## src/rtl/cam_cmd_initiator_if.sv

```systemverilog
// cam_cmd_initiator_if: the bundle of signals around the CAM command initiator.
// It carries the command request, the byte stream to the interpreter, the reply
// byte stream from the interpreter, and the completion response.
// The master modport is the initiator's side. The slave modport is the side that
// issues commands and models the interpreter.
interface cam_cmd_initiator_if #(
    parameter int DATA_W = 32
);
    // Command request
    logic              cmd_valid;
    logic              cmd_ready;
    logic [3:0]        cmd_op;
    logic [DATA_W-1:0] cmd_data;

    // Byte stream to the interpreter
    logic [7:0]        tx_data;
    logic              tx_valid;
    logic              tx_ready;

    // Reply byte stream from the interpreter
    logic [7:0]        rx_data;
    logic              rx_valid;
    logic              rx_ready;

    // Completion response
    logic              rsp_valid;
    logic [2:0]        rsp_status;
    logic [DATA_W-1:0] rsp_data;
    logic              busy;

    modport master (
        input  cmd_valid, cmd_op, cmd_data, tx_ready, rx_data, rx_valid,
        output cmd_ready, tx_data, tx_valid, rx_ready,
               rsp_valid, rsp_status, rsp_data, busy
    );

    modport slave (
        output cmd_valid, cmd_op, cmd_data, tx_ready, rx_data, rx_valid,
        input  cmd_ready, tx_data, tx_valid, rx_ready,
               rsp_valid, rsp_status, rsp_data, busy
    );
endinterface

```

## src/rtl/cam_cmd_initiator.sv

```systemverilog
// cam_cmd_initiator: the command-issuing end of the ASCII CAM control protocol.
//
// The block takes one CAM operation and serialises it into command bytes:
//   opcode char, CR, [payload bytes, CR]
// For get operations it then parses the "value CR LF" reply into a word.
//
// Optional statistics counters are built when the macro
// CAM_CMD_INITIATOR_STATS_EN is defined. That adds the ports stat_cmds,
// stat_errs and stat_drops. Without the macro those ports and their counters
// are absent.
module cam_cmd_initiator #(
    parameter int DATA_W         = 32,
    parameter int TAG_W          = 16,
    parameter int GAP_CYCLES     = 16,
    parameter int TIMEOUT_CYCLES = 4800
) (
    input  logic                 clk_48mhz,
    input  logic                 reset_n,
    cam_cmd_initiator_if.master  bus
`ifdef CAM_CMD_INITIATOR_STATS_EN
    ,
    output logic [15:0]          stat_cmds,
    output logic [15:0]          stat_errs,
    output logic [15:0]          stat_drops
`endif
);

    // Operation codes
    localparam logic [3:0] OP_SET_COMPARAND = 4'd0;
    localparam logic [3:0] OP_GET_COMPARAND = 4'd1;
    localparam logic [3:0] OP_SET_MASK      = 4'd2;
    localparam logic [3:0] OP_GET_MASK      = 4'd3;
    localparam logic [3:0] OP_GET_TAGS      = 4'd5;
    localparam logic [3:0] OP_READ          = 4'd9;
    localparam logic [3:0] OP_LAST_LEGAL    = 4'd10;

    // Protocol characters
    localparam logic [7:0] CHAR_CR = 8'h0D;
    localparam logic [7:0] CHAR_LF = 8'h0A;
    localparam logic [7:0] CHAR_A  = 8'h61;

    // Byte counts and counter widths.
    // At most 16 payload bytes plus 2 terminators, so 5 bits cover every position.
    localparam logic [4:0] DATA_BYTES = 5'(DATA_W / 8);
    localparam logic [4:0] TAG_BYTES  = 5'(TAG_W / 8);
    localparam logic [4:0] PAY_LAST   = 5'(DATA_W / 8 - 1);
    localparam int         GAP_W      = $clog2(GAP_CYCLES + 1);
    localparam int         TO_W       = $clog2(TIMEOUT_CYCLES + 1);
    localparam logic [GAP_W-1:0] GAP_LAST = GAP_W'(GAP_CYCLES - 1);
    localparam logic [TO_W-1:0]  TO_LAST  = TO_W'(TIMEOUT_CYCLES - 1);

    typedef enum logic [3:0] {
        S_IDLE,
        S_CHECK,
        S_SEND_OP,
        S_SEND_CR1,
        S_SEND_PAY,
        S_SEND_CR2,
        S_GAP,
        S_RECV,
        S_DONE
    } state_t;

    typedef enum logic [2:0] {
        ST_OK          = 3'd0,
        ST_ILLEGAL_OP  = 3'd1,
        ST_BAD_PAYLOAD = 3'd2,
        ST_TIMEOUT     = 3'd3,
        ST_FRAMING     = 3'd4
    } status_t;

    state_t            state_q, state_d;
    logic [3:0]        op_q;
    logic [DATA_W-1:0] data_q;
    logic [4:0]        idx_q;
    logic [GAP_W-1:0]  gap_q;
    logic [TO_W-1:0]   to_q;
    logic [DATA_W-1:0] rx_shift_q;
    status_t           status_q;
    logic [DATA_W-1:0] rsp_data_q;
    logic              rx_ready_q;

    logic              op_legal;
    logic              op_is_set;
    logic              op_is_get;
    logic              pay_bad;
    logic [4:0]        reply_bytes;
    logic              tx_fire;
    logic              rx_take;

    // Decode the latched operation and screen the payload for forbidden bytes
    always_comb begin
        // NOTE: every signal written here gets a default first, so no path can infer a latch.
        op_legal    = (op_q <= OP_LAST_LEGAL);
        op_is_set   = (op_q == OP_SET_COMPARAND) || (op_q == OP_SET_MASK);
        op_is_get   = (op_q == OP_GET_COMPARAND) || (op_q == OP_GET_MASK) ||
                      (op_q == OP_GET_TAGS)      || (op_q == OP_READ);
        reply_bytes = (op_q == OP_GET_TAGS) ? TAG_BYTES : DATA_BYTES;
        pay_bad     = 1'b0;
        for (int i = 0; i < DATA_W / 8; i++) begin
            if ((data_q[i*8 +: 8] == CHAR_CR) || data_q[i*8 + 7]) begin
                pay_bad = 1'b1;
            end
        end
    end

    assign tx_fire = bus.tx_valid & bus.tx_ready;
    assign rx_take = bus.rx_valid & rx_ready_q & (state_q == S_RECV);

    // State register
    always_ff @(posedge clk_48mhz or negedge reset_n) begin
        // NOTE: sequential state uses non-blocking assignment so every flop samples pre-edge values.
        if (!reset_n) begin
            state_q <= S_IDLE;
        end else begin
            state_q <= state_d;
        end
    end

    // Next-state and transmit-side outputs
    always_comb begin
        state_d      = state_q;
        bus.tx_valid = 1'b0;
        bus.tx_data  = 8'h00;
        unique case (state_q)
            S_IDLE: begin
                if (bus.cmd_valid) state_d = S_CHECK;
            end
            S_CHECK: begin
                if (!op_legal || (op_is_set && pay_bad)) state_d = S_DONE;
                else                                     state_d = S_SEND_OP;
            end
            S_SEND_OP: begin
                bus.tx_valid = 1'b1;
                bus.tx_data  = CHAR_A + {4'b0000, op_q};
                if (bus.tx_ready) state_d = S_SEND_CR1;
            end
            S_SEND_CR1: begin
                bus.tx_valid = 1'b1;
                bus.tx_data  = CHAR_CR;
                if (bus.tx_ready) begin
                    if (op_is_set)      state_d = S_SEND_PAY;
                    else if (op_is_get) state_d = S_RECV;
                    else                state_d = S_GAP;
                end
            end
            S_SEND_PAY: begin
                bus.tx_valid = 1'b1;
                bus.tx_data  = data_q[idx_q*8 +: 8];
                if (bus.tx_ready && (idx_q == PAY_LAST)) state_d = S_SEND_CR2;
            end
            S_SEND_CR2: begin
                bus.tx_valid = 1'b1;
                bus.tx_data  = CHAR_CR;
                if (bus.tx_ready) state_d = S_GAP;
            end
            S_GAP: begin
                if (gap_q == GAP_LAST) state_d = S_DONE;
            end
            S_RECV: begin
                if (rx_take) begin
                    if ((idx_q == reply_bytes) && (bus.rx_data != CHAR_CR)) state_d = S_DONE;
                    else if (idx_q == reply_bytes + 5'd1)                   state_d = S_DONE;
                end else if (to_q == TO_LAST) begin
                    state_d = S_DONE;
                end
            end
            S_DONE: begin
                state_d = S_IDLE;
            end
            default: begin
                state_d = S_IDLE;
            end
        endcase
    end

    // Datapath: latch the command, step byte/gap/timeout counters, assemble the reply
    always_ff @(posedge clk_48mhz or negedge reset_n) begin
        if (!reset_n) begin
            op_q       <= 4'd0;
            data_q     <= '0;
            idx_q      <= 5'd0;
            gap_q      <= '0;
            to_q       <= '0;
            rx_shift_q <= '0;
            status_q   <= ST_OK;
            rsp_data_q <= '0;
            rx_ready_q <= 1'b0;
        end else begin
            rx_ready_q <= 1'b1;
            unique case (state_q)
                S_IDLE: begin
                    if (bus.cmd_valid) begin
                        op_q       <= bus.cmd_op;
                        data_q     <= bus.cmd_data;
                        idx_q      <= 5'd0;
                        gap_q      <= '0;
                        to_q       <= '0;
                        rx_shift_q <= '0;
                        status_q   <= ST_OK;
                        rsp_data_q <= '0;
                    end
                end
                S_CHECK: begin
                    if (!op_legal)                  status_q <= ST_ILLEGAL_OP;
                    else if (op_is_set && pay_bad)  status_q <= ST_BAD_PAYLOAD;
                end
                S_SEND_PAY: begin
                    if (tx_fire) idx_q <= idx_q + 5'd1;
                end
                S_GAP: begin
                    gap_q <= gap_q + GAP_W'(1);
                end
                S_RECV: begin
                    if (rx_take) begin
                        to_q  <= '0;
                        idx_q <= idx_q + 5'd1;
                        if (idx_q < reply_bytes) begin
                            // Value bytes arrive most significant first
                            rx_shift_q <= (rx_shift_q << 8) | DATA_W'(bus.rx_data);
                        end else if (idx_q == reply_bytes) begin
                            if (bus.rx_data != CHAR_CR) status_q <= ST_FRAMING;
                        end else begin
                            if (bus.rx_data != CHAR_LF) status_q   <= ST_FRAMING;
                            else                        rsp_data_q <= rx_shift_q;
                        end
                    end else if (to_q == TO_LAST) begin
                        status_q <= ST_TIMEOUT;
                    end else begin
                        to_q <= to_q + TO_W'(1);
                    end
                end
                default: begin
                end
            endcase
        end
    end

    assign bus.cmd_ready  = (state_q == S_IDLE);
    assign bus.busy       = (state_q != S_IDLE);
    assign bus.rsp_valid  = (state_q == S_DONE);
    assign bus.rsp_status = status_q;
    assign bus.rsp_data   = rsp_data_q;
    assign bus.rx_ready   = rx_ready_q;

`ifdef CAM_CMD_INITIATOR_STATS_EN
    // Saturating counters of completions, error completions and dropped reply bytes
    always_ff @(posedge clk_48mhz or negedge reset_n) begin
        if (!reset_n) begin
            stat_cmds  <= 16'd0;
            stat_errs  <= 16'd0;
            stat_drops <= 16'd0;
        end else begin
            if (bus.rsp_valid && (stat_cmds != 16'hFFFF)) begin
                stat_cmds <= stat_cmds + 16'd1;
            end
            if (bus.rsp_valid && (status_q != ST_OK) && (stat_errs != 16'hFFFF)) begin
                stat_errs <= stat_errs + 16'd1;
            end
            if (bus.rx_valid && rx_ready_q && (state_q != S_RECV) && (stat_drops != 16'hFFFF)) begin
                stat_drops <= stat_drops + 16'd1;
            end
        end
    end
`endif

endmodule

```

## src/flat_wrapper.sv

```systemverilog
// flat-port wrapper written by rule: the top's interface ports become plain ports
module cam_cmd_initiator_flat 
#(
    parameter int DATA_W         = 32,
    parameter int TAG_W          = 16,
    parameter int GAP_CYCLES     = 16,
    parameter int TIMEOUT_CYCLES = 4800
)
  (clk_48mhz, reset_n, bus_cmd_valid, bus_cmd_op, bus_cmd_data, bus_tx_ready, bus_rx_data, bus_rx_valid, bus_cmd_ready, bus_tx_data, bus_tx_valid, bus_rx_ready, bus_rsp_valid, bus_rsp_status, bus_rsp_data, bus_busy);
  cam_cmd_initiator_if #(.DATA_W(DATA_W)) bus_i ();
  input  logic clk_48mhz;
  input  logic reset_n;
  input wire logic [$bits(bus_i.cmd_valid)-1:0] bus_cmd_valid;
  input wire logic [$bits(bus_i.cmd_op)-1:0] bus_cmd_op;
  input wire logic [$bits(bus_i.cmd_data)-1:0] bus_cmd_data;
  input wire logic [$bits(bus_i.tx_ready)-1:0] bus_tx_ready;
  input wire logic [$bits(bus_i.rx_data)-1:0] bus_rx_data;
  input wire logic [$bits(bus_i.rx_valid)-1:0] bus_rx_valid;
  output wire logic [$bits(bus_i.cmd_ready)-1:0] bus_cmd_ready;
  output wire logic [$bits(bus_i.tx_data)-1:0] bus_tx_data;
  output wire logic [$bits(bus_i.tx_valid)-1:0] bus_tx_valid;
  output wire logic [$bits(bus_i.rx_ready)-1:0] bus_rx_ready;
  output wire logic [$bits(bus_i.rsp_valid)-1:0] bus_rsp_valid;
  output wire logic [$bits(bus_i.rsp_status)-1:0] bus_rsp_status;
  output wire logic [$bits(bus_i.rsp_data)-1:0] bus_rsp_data;
  output wire logic [$bits(bus_i.busy)-1:0] bus_busy;
  assign bus_i.cmd_valid = bus_cmd_valid;
  assign bus_i.cmd_op = bus_cmd_op;
  assign bus_i.cmd_data = bus_cmd_data;
  assign bus_i.tx_ready = bus_tx_ready;
  assign bus_i.rx_data = bus_rx_data;
  assign bus_i.rx_valid = bus_rx_valid;
  assign bus_cmd_ready = bus_i.cmd_ready;
  assign bus_tx_data = bus_i.tx_data;
  assign bus_tx_valid = bus_i.tx_valid;
  assign bus_rx_ready = bus_i.rx_ready;
  assign bus_rsp_valid = bus_i.rsp_valid;
  assign bus_rsp_status = bus_i.rsp_status;
  assign bus_rsp_data = bus_i.rsp_data;
  assign bus_busy = bus_i.busy;
  cam_cmd_initiator #(.DATA_W(DATA_W), .TAG_W(TAG_W), .GAP_CYCLES(GAP_CYCLES), .TIMEOUT_CYCLES(TIMEOUT_CYCLES)) u_core (.clk_48mhz(clk_48mhz), .reset_n(reset_n), .bus(bus_i));
endmodule
```

## config.mk

```make
export PLATFORM = ihp-sg13g2
export DESIGN_NAME = cam_cmd_initiator_flat
export DESIGN_NICKNAME = d
export VERILOG_FILES = /design/src/rtl/cam_cmd_initiator_if.sv /design/src/rtl/cam_cmd_initiator.sv /design/src/flat_wrapper.sv
export SDC_FILE = /design/constraint.sdc
export NUM_CORES = 1
export LEC_CHECK = 0
export BUFFER_PORTS_ARGS = -buffer_cell sg13g2_buf_2
export CAP_MARGIN = 25
export CORE_UTILIZATION = 40
export DETAILED_ROUTE_END_ITERATION = 8
export HOLD_SLACK_MARGIN = 0.15
export PLACE_DENSITY = 0.61
export REMOVE_ABC_BUFFERS = 1
export SLEW_MARGIN = 30
export SYNTH_ARGS = -nofsm -noshare
export SYNTH_HDL_FRONTEND = slang
export SYNTH_SLANG_ARGS = --single-unit
```

## constraint.sdc

```tcl
create_clock -name clk_48mhz -period 2.07 [get_ports clk_48mhz]
set_input_delay 0.207 -clock clk_48mhz [delete_from_list [all_inputs] [get_ports clk_48mhz]]
set_output_delay 0.207 -clock clk_48mhz [all_outputs]
set_load 0.05 [all_outputs]
```

# After elaboration in Yosys (flattened, before gate mapping)
# Cells that the tools add are included.
# op_classes
n_addsub	5
order_cmp	2
eq_ne	43
n_shift	1
muxes	49
bitwise	4
reduce_logical	30
# ops
cell	n
2-to-1 mux 32 bit	7
one-hot mux 32 bit (2 select lines)	2
2-to-1 mux 4 bit	12
2-to-1 mux 13 bit	3
== test 8 x 4 -> 1 bit (second input constant)	4
bitwise OR 32 x 8 -> 32 bit	1
one-hot mux 4 bit (8 select lines)	1
variable part select 32 x 9 -> 8 bit	1
2-to-1 mux 3 bit	10
one-hot mux 13 bit (2 select lines)	1
one-hot mux 8 bit (3 select lines)	1
== test 4 x 3 -> 1 bit (second input constant)	5
== test 4 x 2 -> 1 bit (second input constant)	4
inequality test 2 bit (second input constant)	8
inequality test 8 x 4 -> 1 bit (second input constant)	2
adder 5 x 1 -> 5 bit (second input constant)	3
2-to-1 mux 5 bit	3
one-hot mux 5 bit (3 select lines)	1
adder 13 x 1 -> 13 bit (second input constant)	1
== test 13 bit (second input constant)	1
inequality test 4 bit (second input constant)	3
== test 5 bit	2
one-hot mux 5 bit (2 select lines)	1
logical OR 1 bit	9
27 further kinds	48
# totals
regBits	131
in_bits	49
output_inout_bits	48
elab_cells	144

# Logic depth before layout (Yosys ltp)
# Gate-level depths: netlist of run 1.
# depth
ltp_word	10
ltp_mapped	11
mapped_depth_nobuf	7

# Least setup slack after synthesis of run 1
# Ideal clock, no wire load.
# synth_timing
path_kind	register to output
startpoint	register u_core.state_q[1]
endpoint	output port bus_tx_data[0]
t_arrival_ns	1.326
required_time_ns	1.863
path_slack_ns	0.537
path_stages_with_launch	8
path_buffers	2
cell_sequence	dfrbpq_1 buf_2 buf_1 nand2b_1 a21oi_1 nand2_1 o21ai_1 a21o_1
# synth_between
elab_chain_cells	3
# synth_rtl
item	line	source
from (decl)	cam_cmd_initiator.sv:72	state_t state_q, state_d;
from (signal assigned)	cam_cmd_initiator.sv:116	state_q <= state_d;
== test 4 x 2 -> 1 bit / == test 4 x 3 -> 1 bit (equally long branches)	cam_cmd_initiator.sv:125	unique case (state_q)
OR reduction 2 bit (no source line)	--	
one-hot mux 8 bit (3 select lines) *	cam_cmd_initiator.sv:125	
to (decl)	flat_wrapper.sv:20	output wire logic [$bits(bus_i.tx_data)-1:0] bus_tx_data;
# Every way passes the cells marked *; elsewhere a longest branch is shown, timed or not.

# Worst setup path in the final report of run 1
# layout_timing
startpoint	register u_core.state_q[3]
endpoint	output port bus_tx_data[4]
# Same word-level chain as after synthesis.

==> impl_results.md, run 1 <==
- P_leak: 977.2 nW
- Number of pins exceeding their max-slew limit in the final report: 0
- Final setup fails: 0
- R2R Setup Slk: 0.35 ns
- Required time of the worst setup path: 1.86 ns
- Max Fclk: 0.5233 GHz
- Worst-path maximum fanout: 8
- Vert. Die Dim: 206.4 um
- Remaining design rule violation count: 0
- Layout overhead on the synthesized area: 25.86%
- Post-CTS Setup Bufs: 0
- Quantity of hold-fixing buffers added after cts: 45
- Netlist Area Pre-Place: 11,760 um^2
- Clock-pin slew on the worst setup and hold paths: 0.03 ns
- Total number of clock tree sinks: 131
- Number of antenna repair diodes: 0
- Drt initial violations: 284
- Number of gates resized after cts: 0
- Non-filler cells in the finished layout: 792
- Final Hold Vio Count: 0
- Placed wire-length estimate after detailed placement: 16.67 mm
- Tapcell Cnt: 0
- Fin crit share: 92.31%
- Type of the most critical hold path: flip-flop to flip-flop
- Startpoint of the tightest hold check path: u_core.to_q[5]
- Number of warnings printed during yosys synthesis: 1
- Die area: 42,620 um^2
- Hold Path Sink: u_core.to_q[5]
- Wire length of the first global-routing pass: 35.11 mm
- Global route overflow: 0
- Fin area: 14,800 um^2
- CTS Buf Count: 49
- Setup TNS Final: 0 ns
- Relative slew slack: 84.83%
- Power Dens Cells: 666.3 nW/um^2
- Global placer's final weighted congestion: 0.5312
- Number of antenna violations at the first check in global routing: 0
- Commonest cells after routing, fill and taps aside: sg13g2_dfrbpq_1 (131), sg13g2_buf_2 (102), sg13g2_mux2_1 (88)
- Syn Area/Cell: 20.17 um^2
- Synth area leader: sg13g2_dfrbpq_1
- Layout cell share with drive strength beyond 1: 20.45%
- Routed wire length per instance: 27.85 um
- H-tree levels: 5
- Utilization of the core after routing: 52.07%
- Pin slew with the least headroom to its limit: 0.3803 ns
- Std-Cell Core Area: 28,420 um^2
- Flops & latches, synth: 131
- GRT Overall Usage: 7.117%
- Largest net degree at the start of global routing: 17
- CP Data Arrival Time: 1.70 ns
- Top cell type's share of synthesized area: 54.58%
- Routed Antenna Nets: 0
- Detailed Route WL: 22.06 mm
- Depth of the worst hold-timing path: 1
- Launching point of the worst reg2reg path: u_core.state_q[1]
- X dimension of the die: 206.4 um
- Number of cells after detailed placement: 695
- Placed cell area: 12,540 um^2
- Maximum capacitance violations: 0
- Layout net count: 840
- Result of the run: complete, but fails checks
- TritonRoute pass-1 iters: 4
- Minimum clock period after layout: 1.911 ns
- Number of global-route vias before repair: 5,266
- Final clock skew: 0.005738 ns
- Quantity of I/O buffers inserted on ports: 96
- Top area cells in the synthesized netlist: sg13g2_dfrbpq_1 (55%), sg13g2_mux2_1 (14%), sg13g2_o21ai_1 (4.3%), sg13g2_and2_1 (2.7%), sg13g2_mux4_1 (2.6%)
- Clock Path Buffers: 3
- CTS root buf: sg13g2_buf_8
- Worst Setup Path Type: flip-flop to output port
- Number of standard-cell rows in the floorplan: 44
- Most used DFF post-synth: sg13g2_dfrbpq_1
- Library cells used by synthesis: 34
- Failing checks: max-fanout violations
- Total number of vias: 4,821
- Kind of start point of the critical path: flip-flop
- Average vias per placed instance: 6.087
- Crit path capture type: output port
- Worst-Skew Late Latency: 0.36 ns
- Effective utilization at floorplan: 41.37%
- Setup repair after global routing missed its margin: no
- Peak supply drop: 0.02355 V
- Register area share after synthesis: 54.58%
- Endpoint of the lowest-slack register-to-register path: u_core.rx_shift_q[21]
- Number of top-level pins: 97
- Cells after Synth: 583
- Length in cells of the worst reg-to-reg path: 7
- Pins over their fanout limit: 1
- Most common cell after layout, fill and taps aside: sg13g2_dfrbpq_1
- TritonCTS clock tree: done
-- cell usage after synthesis, types with 3 or more instances --
master	instances
sg13g2_buf_2	13
sg13g2_a21o_1	21
sg13g2_buf_1	15
sg13g2_nand3_1	25
sg13g2_nor3_2	4
sg13g2_nand2_1	32
sg13g2_or3_1	4
sg13g2_nor4_1	5
sg13g2_a21oi_1	19
sg13g2_mux4_1	8
sg13g2_nor2_2	3
sg13g2_nor2_1	32
sg13g2_dfrbpq_1	131
sg13g2_nand3b_1	6
sg13g2_or2_1	5
sg13g2_nor3_1	4
sg13g2_nand4_1	10
sg13g2_mux2_1	88
sg13g2_and2_1	35
sg13g2_inv_1	20
sg13g2_a22oi_1	4
sg13g2_o21ai_1	56
sg13g2_nand2b_1	11
sg13g2_buf_8	9
sg13g2_buf_4	8
sg13g2_xor2_1	4
-- sequential cells by signal, indices dropped and copies added, names as in the netlist --
| register | flops |
|---|---|
| u_core.bus.rsp_data | 32 |
| u_core.bus.rx_ready | 1 |
| u_core.state_q | 4 |
| u_core.to_q | 13 |
| u_core.bus.rsp_status | 3 |
| u_core.idx_q | 5 |
| u_core.data_q | 32 |
| u_core.op_q | 4 |
| u_core.gap_q | 5 |
| u_core.rx_shift_q | 32 |
-- worst max path at each step --
stage / end / cells past startpoint / startpoint / slack (ns)
6_report: bus_tx_data[4] / 7 / u_core.state_q[3] / 0.16
5_1_grt: bus_tx_data[3] / 7 / u_core.state_q[3] / 0.004
4_1_cts: bus_tx_data[3] / 7 / u_core.state_q[3] / 0.13
3_5_place_dp: u_core.rx_shift_q[21] / 7 / u_core.state_q[1] / 0.32
3_3_place_gp: u_core.rx_shift_q[29] / 7 / u_core.state_q[1] / 0.37
2_1_floorplan: u_core.rx_shift_q[10] / 4 / u_core.state_q[0] / -1.66
-- kinds of logic (layout without fill, tap and decap cells) --
| logic type | count (synthesis) | count (layout) | synth area share (%) |
|---|---|---|---|
| and+or+nand+nor | 183 | 183 | 14.24 |
| DFF | 131 | 131 | 54.58 |
| AOI/OAI and AO/OA | 102 | 102 | 8.672 |
| muxes | 96 | 96 | 16.17 |
| buffers and inverters | 65 | 274 | 5.648 |
| xor gates and xnor gates | 5 | 5 | 0.6173 |
| other | 1 | 1 | 0.06173 |
-- metrics by stage --
stage                     setup WS (ns)  power (mW)  hold WS (ns)
final                            0.1592       9.860        0.2978
after global routing           0.004360       10.27        0.3038
after CTS                        0.1288       9.913        0.2974
after detailed placement         0.3160       6.641        0.2933
after global placement           0.3717       6.589        0.2903
after floorplan                  -1.659       6.035        0.2721
-- routing by layer --
layer	GRT usage [%]	wire (um)
Metal5	0	0
Metal2	18.09	12030
Metal3	10.85	9363
Metal4	0.3132	663
-- layout make-up --
type / count / area (um^2)
multi-input cells: 386 / 4668
fillers: 1495 / 13620
clock inverters: 3 / 16.33
inverters: 20 / 108.9
clock buffers: 49 / 1504
repair buffers: 202 / 2076
flip-flops and latches: 131 / 6418
tie cells: 1 / 7.258
-- power breakdown --
group	internal (mW)	total [mW]	switching, mW
clock network	2.29	3.21	0.920
logic	1.12	2.28	1.16
registers	4.09	4.37	0.276
total	7.50	9.86	2.36
-- critical path: stages (launching register included) --
cell and delay, ns:
sg13g2_dfrbpq_1 0.19, sg13g2_buf_1 0.15, sg13g2_inv_1 0.11, sg13g2_nand3_1 0.21, sg13g2_nor3_2 0.30, sg13g2_nand2_1 0.12
sg13g2_o21ai_1 0.08, sg13g2_buf_2 0.19
No activity file was read; power rests on OpenSTA's default activity.
==> run 2, diff against run 1 <==
--- a/config.mk
+++ b/config.mk
@@ -7,10 +7,10 @@
 export LEC_CHECK = 0
 export BUFFER_PORTS_ARGS = -buffer_cell sg13g2_buf_2
 export CAP_MARGIN = 25
-export CORE_UTILIZATION = 40
+export CORE_UTILIZATION = 45
 export DETAILED_ROUTE_END_ITERATION = 8
 export HOLD_SLACK_MARGIN = 0.15
-export PLACE_DENSITY = 0.61
+export PLACE_DENSITY = 0.7
 export REMOVE_ABC_BUFFERS = 1
 export SLEW_MARGIN = 30
 export SYNTH_ARGS = -nofsm -noshare
==> impl_results.md, run 2 (synthesis results as in run 1) <==
- Layout net count: 837 (-0.36%)
- TritonCTS clock tree: done
- CP Data Arrival Time: 1.68 ns (-0.02 ns)
- Minimum clock period after layout: 1.891 ns (-0.01986 ns)
- Final Hold Vio Count: 0 (unchanged)
- Routed Antenna Nets: 0 (unchanged)
- Number of pins exceeding their max-slew limit in the final report: 0 (unchanged)
- Pins over their fanout limit: 1 (unchanged)
- Pin slew with the least headroom to its limit: 0.3990 ns (+0.01867 ns)
- Clock Path Buffers: 3 (unchanged)
- Average vias per placed instance: 6.158 (+1.2%)
- Final clock skew: 0.005555 ns (-0.0001830 ns)
- CTS Buf Count: 49 (unchanged)
- Post-route total power: 9.848 mW (-0.12%)
- Post-CTS Setup Bufs: 0 (unchanged)
- Result of the run: complete, but fails checks
- Endpoint of the lowest-slack register-to-register path: u_core.bus.rsp_data[15]
- Detailed Route WL: 22.08 mm (about the same)
- Sequential share of power: 44.5% (+0.2 points)
- Number of antenna violations at the first check in global routing: 0 (unchanged)
- Number of gates resized after cts: 0 (unchanged)
- Fin area: 14,750 um^2 (-0.36%)
- GRT Overall Usage: 7.808% (+0.69 points)
- Number of standard-cell rows in the floorplan: 42 (-4.5%)
- Sw frac: 24.00% (+0.12 points)
- Layout overhead on the synthesized area: 25.42%
- Total number of clock tree sinks: 131 (unchanged)
- Routed wire length per instance: 27.99 um (+0.48%)
- Clock network fraction of total power: 32.6% (about the same)
- CTS root buf: sg13g2_buf_8
- Global route overflow: 0 (unchanged)
- Length in cells of the worst reg-to-reg path: 9 (+2)
- Setup repair after global routing missed its margin: no
- Crit path capture type: output port
- Drt initial violations: 272 (-4.2%)
- P_leak: 805.6 nW (-18%)
- Total number of vias: 4,859 (+0.79%)
- Net switching power of the design: 2.364 mW (+0.38%)
- Effective utilization at floorplan: 45.92% (+4.5 points)
- Number of antenna repair diodes: 0 (unchanged)
- Type of the most critical hold path: input port to async pin
- Placed cell area: 12,510 um^2 (-0.29%)
- Hold slack: 0.1925 ns (-0.1053 ns)
- Die area: 38,670 um^2 (-9.3%)
- Kind of start point of the critical path: flip-flop
- Worst-path maximum fanout: 8 (unchanged)
- Fin crit share: 91.35% (-0.96 points)
- Number of global-route vias before repair: 5,241 (-0.47%)
- Max Fclk: 0.5288 GHz (+1.1%)
- Layout cell share with drive strength beyond 1: 20.03% (-0.43 points)
- Fraction of power consumed by combinational cells: 22.9% (-0.2 points)
- Final setup fails: 0 (unchanged)
- Quantity of I/O buffers inserted on ports: 96 (unchanged)
- Required time of the worst setup path: 1.86 ns (about the same)
- Vert. Die Dim: 196.6 um (-4.7%)
- Largest net degree at the start of global routing: 17 (unchanged)
- Power Dens Cells: 667.9 nW/um^2 (+0.24%)
- Utilization of the core after routing: 57.59% (+5.5 points)
- R2R Setup Slk: 0.30 ns (-0.05 ns)
- Peak supply drop: 0.01251 V (-47%)
- Maximum capacitance violations: 0 (unchanged)
- Internal Dissipation: 7.483 mW (-0.27%)
- Worst-Skew Late Latency: 0.36 ns (about the same)
- Placed wire-length estimate after detailed placement: 15.70 mm (-5.8%)
- Remaining design rule violation count: 0 (unchanged)
- Std-Cell Core Area: 25,600 um^2 (-9.9%)
- Number of top-level pins: 97 (unchanged)
- Quantity of hold-fixing buffers added after cts: 44 (-2.2%)
- Failing checks: max-fanout violations
- Global placer's final weighted congestion: 0.5545 (+4.4%)
- Filler instances: 1,260 (-16%)
- Launching point of the worst reg2reg path: u_core.op_q[1]
- Commonest cells after routing, fill and taps aside: sg13g2_dfrbpq_1 (131), sg13g2_buf_2 (99), sg13g2_mux2_1 (88)
- TritonRoute pass-1 iters: 4 (unchanged)
- Most common cell after layout, fill and taps aside: sg13g2_dfrbpq_1
- Wire length of the first global-routing pass: 35.16 mm (+0.14%)
- Worst Setup Path Type: flip-flop to output port
- Tapcell Cnt: 0 (unchanged)
- H-tree levels: 5 (unchanged)
- Clock-pin slew on the worst setup and hold paths: 0.02 ns (about the same)
- X dimension of the die: 196.6 um (-4.7%)
- Relative slew slack: 84.09% (-0.74 points)
==> run 2: changes by cell type in the layout (fill, tap and decap cells not counted), sizes merged <==
cell | previous run | this run
dlygate4sd3 | 45 | 44
buf | 206 | 204
==> run 2: how the worst max path moves through the flow <==
stage | start | end | slack (ns) | cells after the start
5_1_grt | u_core.state_q[3] | bus_tx_data[3] | 0.02 | 7
4_1_cts | u_core.state_q[3] | bus_tx_data[3] | 0.16 | 7
6_report | u_core.state_q[3] | bus_tx_data[3] | 0.18 | 7
3_5_place_dp | u_core.op_q[1] | u_core.bus.rsp_data[15] | 0.30 | 9
2_1_floorplan | u_core.state_q[0] | u_core.rx_shift_q[10] | -1.66 | 4
3_3_place_gp | bus_rx_data[5] | u_core.bus.rsp_data[15] | 0.39 | 10
==> run 2: critical path: stages, from the launching register on <==
cell and delay, ns:
sg13g2_dfrbpq_1 0.19, sg13g2_buf_1 0.15, sg13g2_inv_1 0.09, sg13g2_nand3_1 0.20, sg13g2_nor3_2 0.31, sg13g2_a22oi_1 0.14
sg13g2_nand2_1 0.08, sg13g2_buf_2 0.15
==> run 2: metrics by stage <==
stage	setup slack (ns)	setup TNS [ns]	instances
after CTS	0.1633	0	789
after detailed placement	0.3021	0	693
after global routing	0.01650	0	789
final	0.1791	0	789
after floorplan	-1.659	-67.97	538
after global placement	0.3905	0	693
==> run 2: power groups by stage <==
stage / logic, mW / clock network [mW] / registers (mW)
3_5_place_dp: 2.19 / 0 / 4.40
6_report: 2.25 / 3.21 / 4.38
3_3_place_gp: 2.16 / 0 / 4.39
5_1_grt: 2.45 / 3.37 / 4.44
2_1_floorplan: 1.65 / 0 / 4.39
4_1_cts: 2.26 / 3.25 / 4.38
==> run 2: area by class of cell <==
cell class                 instances  area, um^2  area share, %
sequential                       131        6418          43.52
multi-input combinational        386        4668          31.66
timing repair buffer             199        2023          13.72
clock buffer                      49        1504          10.20
inverter                          20       108.9         0.7383
clock inverter                     3       16.33         0.1107
tie                                1       7.258        0.04922
==> run 2: layer usage <==
layer   track usage, %  routed length (um)  vias up
Metal4          0.2177                 752        0
Metal5               0                   0        -
Metal1               -                   -     2568
Metal2           20.37               12170     2190
Metal3           11.63                9160      101
==> run 3, diff against run 2 <==
--- a/config.mk
+++ b/config.mk
@@ -7,10 +7,10 @@
 export LEC_CHECK = 0
 export BUFFER_PORTS_ARGS = -buffer_cell sg13g2_buf_2
 export CAP_MARGIN = 25
-export CORE_UTILIZATION = 45
+export CORE_UTILIZATION = 60
 export DETAILED_ROUTE_END_ITERATION = 8
 export HOLD_SLACK_MARGIN = 0.15
-export PLACE_DENSITY = 0.7
+export PLACE_DENSITY = 0.89
 export REMOVE_ABC_BUFFERS = 1
 export SLEW_MARGIN = 30
 export SYNTH_ARGS = -nofsm -noshare
==> impl_results.md, run 3 (synthesis results as in run 1) <==
- Wire length of the first global-routing pass: 41.80 mm (+19%)
- Number of antenna violations at the first check in global routing: 0 (unchanged)
- Launching point of the worst reg2reg path: u_core.state_q[0]
- Routed wire length per instance: 35.56 um (+27%)
- Setup repair after global routing missed its margin: no
- Endpoint of the lowest-slack register-to-register path: u_core.rx_shift_q[31]
- Power Dens Cells: 682.2 nW/um^2 (+2.1%)
- Fin crit share: 91.70% (+0.35 points)
- Length in cells of the worst reg-to-reg path: 6 (-3)
- Vert. Die Dim: 175.0 um (-11%)
- Number of gates resized after cts: 0 (unchanged)
- TritonCTS clock tree: done
- CTS root buf: sg13g2_buf_8
- Average vias per placed instance: 7.180 (+17%)
- Hold Path Sink: u_core.to_q[5]
- Routed Antenna Nets: 0 (unchanged)
- Number of top-level pins: 97 (unchanged)
- R2R Setup Slk: 0.30 ns (about the same)
- Die area: 30,620 um^2 (-21%)
- Relative slew slack: 83.05% (-1.0 points)
- Kind of start point of the critical path: flip-flop
- Net switching power of the design: 2.582 mW (+9.2%)
- Layout cell share with drive strength beyond 1: 20.15% (+0.13 points)
- H-tree levels: 5 (unchanged)
- Pin slew with the least headroom to its limit: 0.4250 ns (+0.02601 ns)
- Number of cells after detailed placement: 691 (-0.29%)
- Worst Setup Path Type: flip-flop to output port
- Clock-pin slew on the worst setup and hold paths: 0.02 ns (about the same)
- Crit path capture type: output port
- Clock network fraction of total power: 32.4% (-0.2 points)
- Final setup fails: 0 (unchanged)
- Detailed Route WL: 28.05 mm (+27%)
- Global placer's final weighted congestion: 0.5256 (-5.2%)
- Worst-case setup slack after placement: 0.3530 ns (+0.05091 ns)
- Number of pins exceeding their max-slew limit in the final report: 0 (unchanged)
- Number of standard-cell rows in the floorplan: 36 (-14%)
- Sw frac: 25.61% (+1.6 points)
- Type of the most critical hold path: flip-flop to flip-flop
- Remaining design rule violation count: 0 (unchanged)
- Maximum capacitance violations: 0 (unchanged)
- Failing checks: max-fanout violations
- X dimension of the die: 175.0 um (-11%)
- Most common cell after layout, fill and taps aside: sg13g2_dfrbpq_1
- Std-Cell Core Area: 19,010 um^2 (-26%)
- Placed wire-length estimate after detailed placement: 16.36 mm (+4.2%)
- CTS Buf Count: 49 (unchanged)
- Fraction of power consumed by combinational cells: 23.8% (+0.9 points)
- Startpoint of the tightest hold check path: u_core.to_q[5]
- Effective utilization at floorplan: 61.86% (+16 points)
- Pins over their fanout limit: 1 (unchanged)
- Result of the run: complete, but fails checks
- Quantity of I/O buffers inserted on ports: 96 (unchanged)
- Worst Setup Slack, final: 0.1717 ns (-0.007346 ns)
- CP Data Arrival Time: 1.69 ns (about the same)
- Layout net count: 837 (unchanged)
- Final clock skew: 0.01547 ns (+0.009913 ns)
- GRT Overall Usage: 12.18% (+4.4 points)
- Number of antenna repair diodes: 0 (unchanged)
- Minimum clock period after layout: 1.898 ns (+0.007346 ns)
- Tapcell Cnt: 0 (unchanged)
- Clock Path Buffers: 3 (unchanged)
- Number of global-route vias before repair: 5,445 (+3.9%)
- Sequential share of power: 43.9% (-0.6 points)
- Final Hold Vio Count: 0 (unchanged)
- TritonRoute pass-1 iters: 4 (unchanged)
- Drt initial violations: 571 (+110%)
- Max Fclk: 0.5268 GHz (-0.39%)
- Layout overhead on the synthesized area: 25.68%
- Total number of vias: 5,665 (+17%)
- Setup TNS Final: 0 ns (unchanged)
- P_leak: 423.7 nW (-47%)
- Peak supply drop: 0.01202 V (-3.9%)
- Worst-Skew Late Latency: 0.37 ns (about the same)
- Total number of clock tree sinks: 131 (unchanged)
- Depth of the worst hold-timing path: 1
- Global route overflow: 0 (unchanged)
- Filler instances: 598 (-53%)
- Worst-path maximum fanout: 8 (unchanged)
- Largest net degree at the start of global routing: 17 (unchanged)
- Required time of the worst setup path: 1.86 ns (about the same)
- Commonest cells after routing, fill and taps aside: sg13g2_dfrbpq_1 (131), sg13g2_buf_2 (98), sg13g2_mux2_1 (88)
- Non-filler cells in the finished layout: 789 (unchanged)
- Internal Dissipation: 7.498 mW (+0.20%)
==> run 3: cell types whose count changed in the layout (fill, tap and decap cells not counted), sizes merged <==
cell         delta
buf             -1
dlygate4sd3     +1
==> run 3: cell type report <==
type | instances | area, um^2 | area share (%)
Sequential cell | 131 | 6418 | 43.43
Multi-Input combinational cell | 386 | 4668 | 31.59
Timing Repair Buffer | 199 | 2054 | 13.90
Clock buffer | 49 | 1504 | 10.18
Inverter | 20 | 108.9 | 0.7367
Clock inverter | 3 | 16.33 | 0.1105
Tie cell | 1 | 7.258 | 0.04912
==> run 3: power by group through the flow <==
stage / combinational [mW] / clock [mW] / sequential [mW]
4_1_cts: 2.29 / 3.22 / 4.38
5_1_grt: 2.55 / 3.39 / 4.46
6_report: 2.40 / 3.26 / 4.42
3_3_place_gp: 2.13 / 0 / 4.37
2_1_floorplan: 1.65 / 0 / 4.39
3_5_place_dp: 2.21 / 0 / 4.39
==> run 3: how the worst max path moves through the flow <==
| stage | from | to | slack (ns) | cells after the start |
|---|---|---|---|---|
| 6_report | u_core.state_q[2] | bus_tx_data[3] | 0.17 | 8 |
| 3_3_place_gp | u_core.op_q[1] | u_core.bus.rsp_data[13] | 0.42 | 8 |
| 4_1_cts | u_core.state_q[2] | bus_tx_data[3] | 0.11 | 7 |
| 2_1_floorplan | u_core.state_q[0] | u_core.rx_shift_q[10] | -1.66 | 4 |
| 5_1_grt | u_core.state_q[2] | bus_tx_data[3] | 0.05 | 8 |
| 3_5_place_dp | u_core.op_q[1] | u_core.bus.rsp_data[17] | 0.35 | 8 |
==> run 3: critical path, cell delays in order (launching register included) <==
cell,delay (ns)
sg13g2_dfrbpq_1,0.20
sg13g2_buf_1,0.15
sg13g2_buf_1,0.16
sg13g2_nand3_1,0.23
sg13g2_nor3_2,0.15
sg13g2_buf_8,0.12
sg13g2_a22oi_1,0.09
sg13g2_nand2_1,0.07
sg13g2_buf_2,0.15
==> run 3: metrics by stage <==
step                      area (um^2)  hold WS [ns]  power (mW)  util (%)
after global routing            14780        0.3168       10.40     77.74
after CTS                       14740        0.1598       9.897     77.53
after global placement          12500        0.2836       6.506     65.75
after detailed placement        12500        0.2931       6.601     65.75
final                           14780        0.3031       10.08     77.74
after floorplan                 11200        0.2721       6.035         -
==> run 3: routing by layer <==
layer   up-vias  routed length [um]  share of wire [%]  track usage [%]
Metal4        3                2674                9.5            1.297
Metal1     2560                   -                  -                -
Metal5        -                  11              0.039                0
Metal2     2728               15490                 55            35.41
Metal3      374                9873                 35            14.68
==> run 3: repair_timing <==
item,CTS,global route
endpoints found under the setup margin,0,8
endpoints found under the hold margin,44,5
hold buffers,44,1
setup buffers,0,1
